--- config.mk ---
export PLATFORM = ihp-sg13g2
export DESIGN_NAME = inst_feeder
export DESIGN_NICKNAME = d
export VERILOG_FILES = /design/src/rtl/inst_feeder.sv
export SDC_FILE = /design/constraint.sdc
export NUM_CORES = 1
export LEC_CHECK = 0
export BUFFER_PORTS_ARGS = -buffer_cell sg13g2_buf_1
export CORE_AREA = 24 24 165 308
export DETAILED_ROUTE_END_ITERATION = 12
export DIE_AREA = 0 0 189 332
export PLACE_DENSITY = 0.92
export SLEW_MARGIN = 30
export SYNTH_ARGS = -nofsm -noshare
export SYNTH_HDL_FRONTEND = slang
export SYNTH_SLANG_ARGS = --single-unit
--- constraint.sdc ---
create_clock -name cpu_clk_50M -period 2.5 [get_ports cpu_clk_50M]
set_input_delay 0.375 -clock cpu_clk_50M [delete_from_list [all_inputs] [get_ports cpu_clk_50M]]
set_output_delay 0.375 -clock cpu_clk_50M [all_outputs]
set_load 0.005 [all_outputs]
--- src/rtl/inst_feeder.sv ---
// inst_feeder: FIFO-buffered, bit-reversing instruction feeder for the minimips core (define INST_FEED_CNT_EN for issue/starve counters)
module inst_feeder #(
   parameter int DEPTH = 8
) (
   input  logic                     cpu_clk_50M,
   input  logic                     cpu_rst_n,
   input  logic                     wr_valid,
   input  logic [31:0]              wr_inst,
   output logic                     wr_ready,
   input  logic                     start_i,
   input  logic                     stop_i,
   input  logic                     flush_i,
   input  logic                     hold_i,
   output logic [31:0]              outer_inst,
   output logic                     en,
   output logic [$clog2(DEPTH):0]   level_o,
   output logic                     empty_o,
   output logic                     full_o,
   output logic                     busy_o
`ifdef INST_FEED_CNT_EN
   ,
   output logic [31:0]              issue_cnt_o,
   output logic [15:0]              starve_cnt_o
`endif
);
   localparam int AW = $clog2(DEPTH);
   typedef enum logic [1:0] {IDLE, RUN, DRAIN} state_t;
   state_t state, state_nx;
   logic [AW:0] wp, rp;
   logic [31:0] mem [DEPTH];
   logic [31:0] head;
   logic push, issue, drained;
   assign empty_o  = wp == rp;
   assign full_o   = (wp[AW] != rp[AW]) && (wp[AW-1:0] == rp[AW-1:0]);
   assign level_o  = wp - rp;
   assign busy_o   = state != IDLE;
   assign wr_ready = !full_o && state != DRAIN;
   assign push     = wr_valid && wr_ready && !flush_i;
   assign issue    = state != IDLE && !hold_i && !empty_o && !flush_i;
   assign head     = mem[rp[AW-1:0]];
   // FIFO is empty after this edge: nothing arriving and nothing (or only the last word) left
   assign drained  = !push && (empty_o || (issue && level_o == (AW+1)'(1)));
   // next state ignoring flush, which the sequential block overrides
   always_comb
      state_nx = state == IDLE ? (start_i ? RUN : IDLE) :
                 state == RUN  ? (stop_i ? (drained ? IDLE : DRAIN) : RUN) :
                                 (drained ? IDLE : DRAIN);
   // word storage; stale contents are harmless since pointers define validity
   always_ff @(posedge cpu_clk_50M)
      if (push) mem[wp[AW-1:0]] <= wr_inst;
   // state, pointers and registered issue outputs
   always_ff @(posedge cpu_clk_50M)
      if (!cpu_rst_n || flush_i) begin
         state      <= IDLE;
         wp         <= '0;
         rp         <= '0;
         outer_inst <= '0;
         en         <= 1'b0;
      end else begin
         state <= state_nx;
         wp    <= wp + (AW+1)'(push);
         rp    <= rp + (AW+1)'(issue);
         en    <= issue;
         if (issue) outer_inst <= {<<{head}};
      end
`ifdef INST_FEED_CNT_EN
   // issue counter wraps and survives flush; starve counter saturates and is cleared by flush
   always_ff @(posedge cpu_clk_50M)
      if (!cpu_rst_n) begin
         issue_cnt_o  <= '0;
         starve_cnt_o <= '0;
      end else begin
         if (issue) issue_cnt_o <= issue_cnt_o + 32'd1;
         if (flush_i) starve_cnt_o <= '0;
         else if (state == RUN && !hold_i && empty_o && starve_cnt_o != 16'hFFFF)
            starve_cnt_o <= starve_cnt_o + 16'd1;
      end
`endif
endmodule

==> run metrics <==
final hold violation count 0; unrepaired setup endpoints after global routing false; combinational power share 4.9%; via count around 8.5k; Simple-Gate Fraction of Synth Area 5.15%; CP Class reg -> reg; setup_tns 0 ps; Max Clock Freq 479 MHz; pin count of the biggest net entering global routing 9; NetSw between 1.5 and 2 mW; dpl ws between 400 and 500 ps; total CTS buffers 47; Worst VDD drop about 6.5 mV; Critical Path End mem[1][7]; fraction of the mapped netlist area in compound gates 0.385%; Netlist Area Pre-Place about 0.025 mm^2; mux contribution to synthesized area between 30 and 40%; fin crit share 83.6%; wire length per cell about 34 um; worst r2r src rp[1]; P_leak slightly above 800 nW; HPWL after detailed placement roughly 33 mm; Clock power frac approximately 37%; n_diodes 0; Post-Route WL between 40 and 50 mm; final hold slack between 300 and 400 ps; Nets ~1.4k; switching share of power ~15%; Yosys warning count 1; Critical Path Start rp[1]; WP data required 2640 ps; status finished clean; Initial Utilization a little under two thirds; clock latency on the worst-skew pair ~270 ps; synthesis-to-finish area growth 18.8%; routed vias/inst 6.30; count leader, synth dfrbpq_1; Worst-Margin Slew 678 ps; PostCTS Resize Cnt 0; relative slew slack between 70 and 80%; total die area 0.0627 mm^2; router iterations before antenna repair 5; top cell type by total area after synthesis dfrbpq_1; CP Max Fanout 8; Power Dens Cells about 400 mW/mm^2; R2R Setup Slk about 410 ps; post-synth top area share 58.7%; fillers about 1.4k; CP Capture Type flop; Tap Count 0; Total Routing Usage GR 9.86%; P_int approximately 10 mW; CTS max path bufs 3; r2r worst-path depth 6; Worst setup SP type flop; Post-synth top flop dfrbpq_1; Post-Synthesis Cells roughly 930; CTS tree done; gp weighted congestion 0.503; I/O pins 80; reg2reg end mem[1][7]; Worst-path clk slew around 20 ps; largest family of logic cells by synthesized area multiplexers; CTS H-Tree Depth 3; largest cells by area after synthesis dfrbpq_1, mux2_1, mux4_1; initial antenna violation count 0; number of port buffers 79; drt drc 0; CTS Sinks 299; setup violators final 0; Clock Skew between 8 and 9 ps; Die W ~190 um; Post-synth top cells dfrbpq_1, mux2_1, nor2_1, mux4_1, buf_1; core box area 0.0393 mm^2; max-slew violation count 0; setup bufs post-CTS 0; Post-Route Utilization roughly 75%; Post-DRT Antenna Nets 0; share of cells above drive strength 1 between 5 and 6%; clk root buf buf_16; num rows 74; hold-fix buffers at CTS 0; Syn Area/Cell 26.7 um^2; first-pass GRT wire length around 70 mm; Iter 0 DRT Violations about 460; vias in the first global route between 9k and 10k; Max-cap violations 0; grt ovf 0; Die Y around 330 um; count of cell types in the netlist 31; total power approximately 12 mW; max-fanout violation count 0; CP Data Arrival Time between 2000 and 2500 ps; Reg power frac 58.4%; fin worst setup slack between 400 and 500 ps; register bit count reported by yosys approximately 300; minimum clock period after layout approximately 2100 ps; sequential area share after synthesis between 50% and 60%; xor/xnor share of the synthesized area 0.930%; worst hold-check path type reg -> reg
[power groups by stage]
stage,clock [mW],combinational [mW],sequential (mW)
CTS,4.35,0.562,6.91
global placement,0,0.531,6.94
finish,4.34,0.579,6.91
detailed placement,0,0.547,6.95
floorplan,0,0.471,6.91
global route,4.51,0.626,6.93
[worst min path at each step]
stage	startpoint	endpoint	slack, ps	depth (start not counted)
floorplan	outer_inst[18]	outer_inst[18]	300	2
global placement	outer_inst[18]	outer_inst[18]	300	2
detailed placement	outer_inst[4]	outer_inst[4]	300	2
CTS	outer_inst[4]	outer_inst[4]	310	2
global route	mem[1][15]	mem[1][15]	320	1
finish	outer_inst[4]	outer_inst[4]	310	2
[stage by stage]
step	instances	instance area, um^2
after floorplan	1232	27100
after global placement	1299	27400
after detailed placement	1299	27400
after CTS	1349	29700
after global routing	1349	29700
final	1349	29700
[area by class of cell]
cell class / instances / area, um^2 / area share, %
Clock buffer: 50 / 2270 / 7.65
Tie cell: 299 / 2170 / 7.32
Timing Repair Buffer: 166 / 1270 / 4.27
Multi-Input combinational cell: 530 / 9280 / 31.3
Inverter: 5 / 29.0 / 0.0979
Sequential cell: 299 / 14600 / 49.4
[registers in the layout, summed over array words and instances (netlist names)]
signal / cells
en: 1
rp: 4
mem: 256
state: 2
wp: 4
outer_inst: 32
[kinds of logic after synthesis]
group,after synthesis
buffers and inverters,104
other,1
multiplexers,352
flip-flops,299
XOR/XNOR,16
AND/OR/NAND/NOR,153
AO/OA/AOI/OAI,9
[per-layer routing]
metal	wire (um)	part of all wire [%]	track usage, %
Metal2	27100	58	27.9
Metal3	17300	37	12.9
Metal4	1970	4.2	0.399
Metal5	0	0	0
[layout by cell type (no fill, tap or decap), drive strengths merged, types with 5 or more instances in the layout]
cell type  netlist  layout
buf             99     216
dfrbpq         299     299
inv              5       5
mux2           288     288
mux4            64      64
nand2b           6       6
nand3            6       6
nor2            82      82
nor2b            8       8
nor3            34      34
tiehi            1     299
xnor2           10      10
xor2             6       6
[worst max-delay path, stage by stage, from the launching register on]
cell and delay (ps):
dfrbpq_1 250, xnor2_1 220, nand4_1 180, nand2b_2 130
nor4_2 550, buf_1 390, mux2_1 240
(Power assumes the default switching activity.)
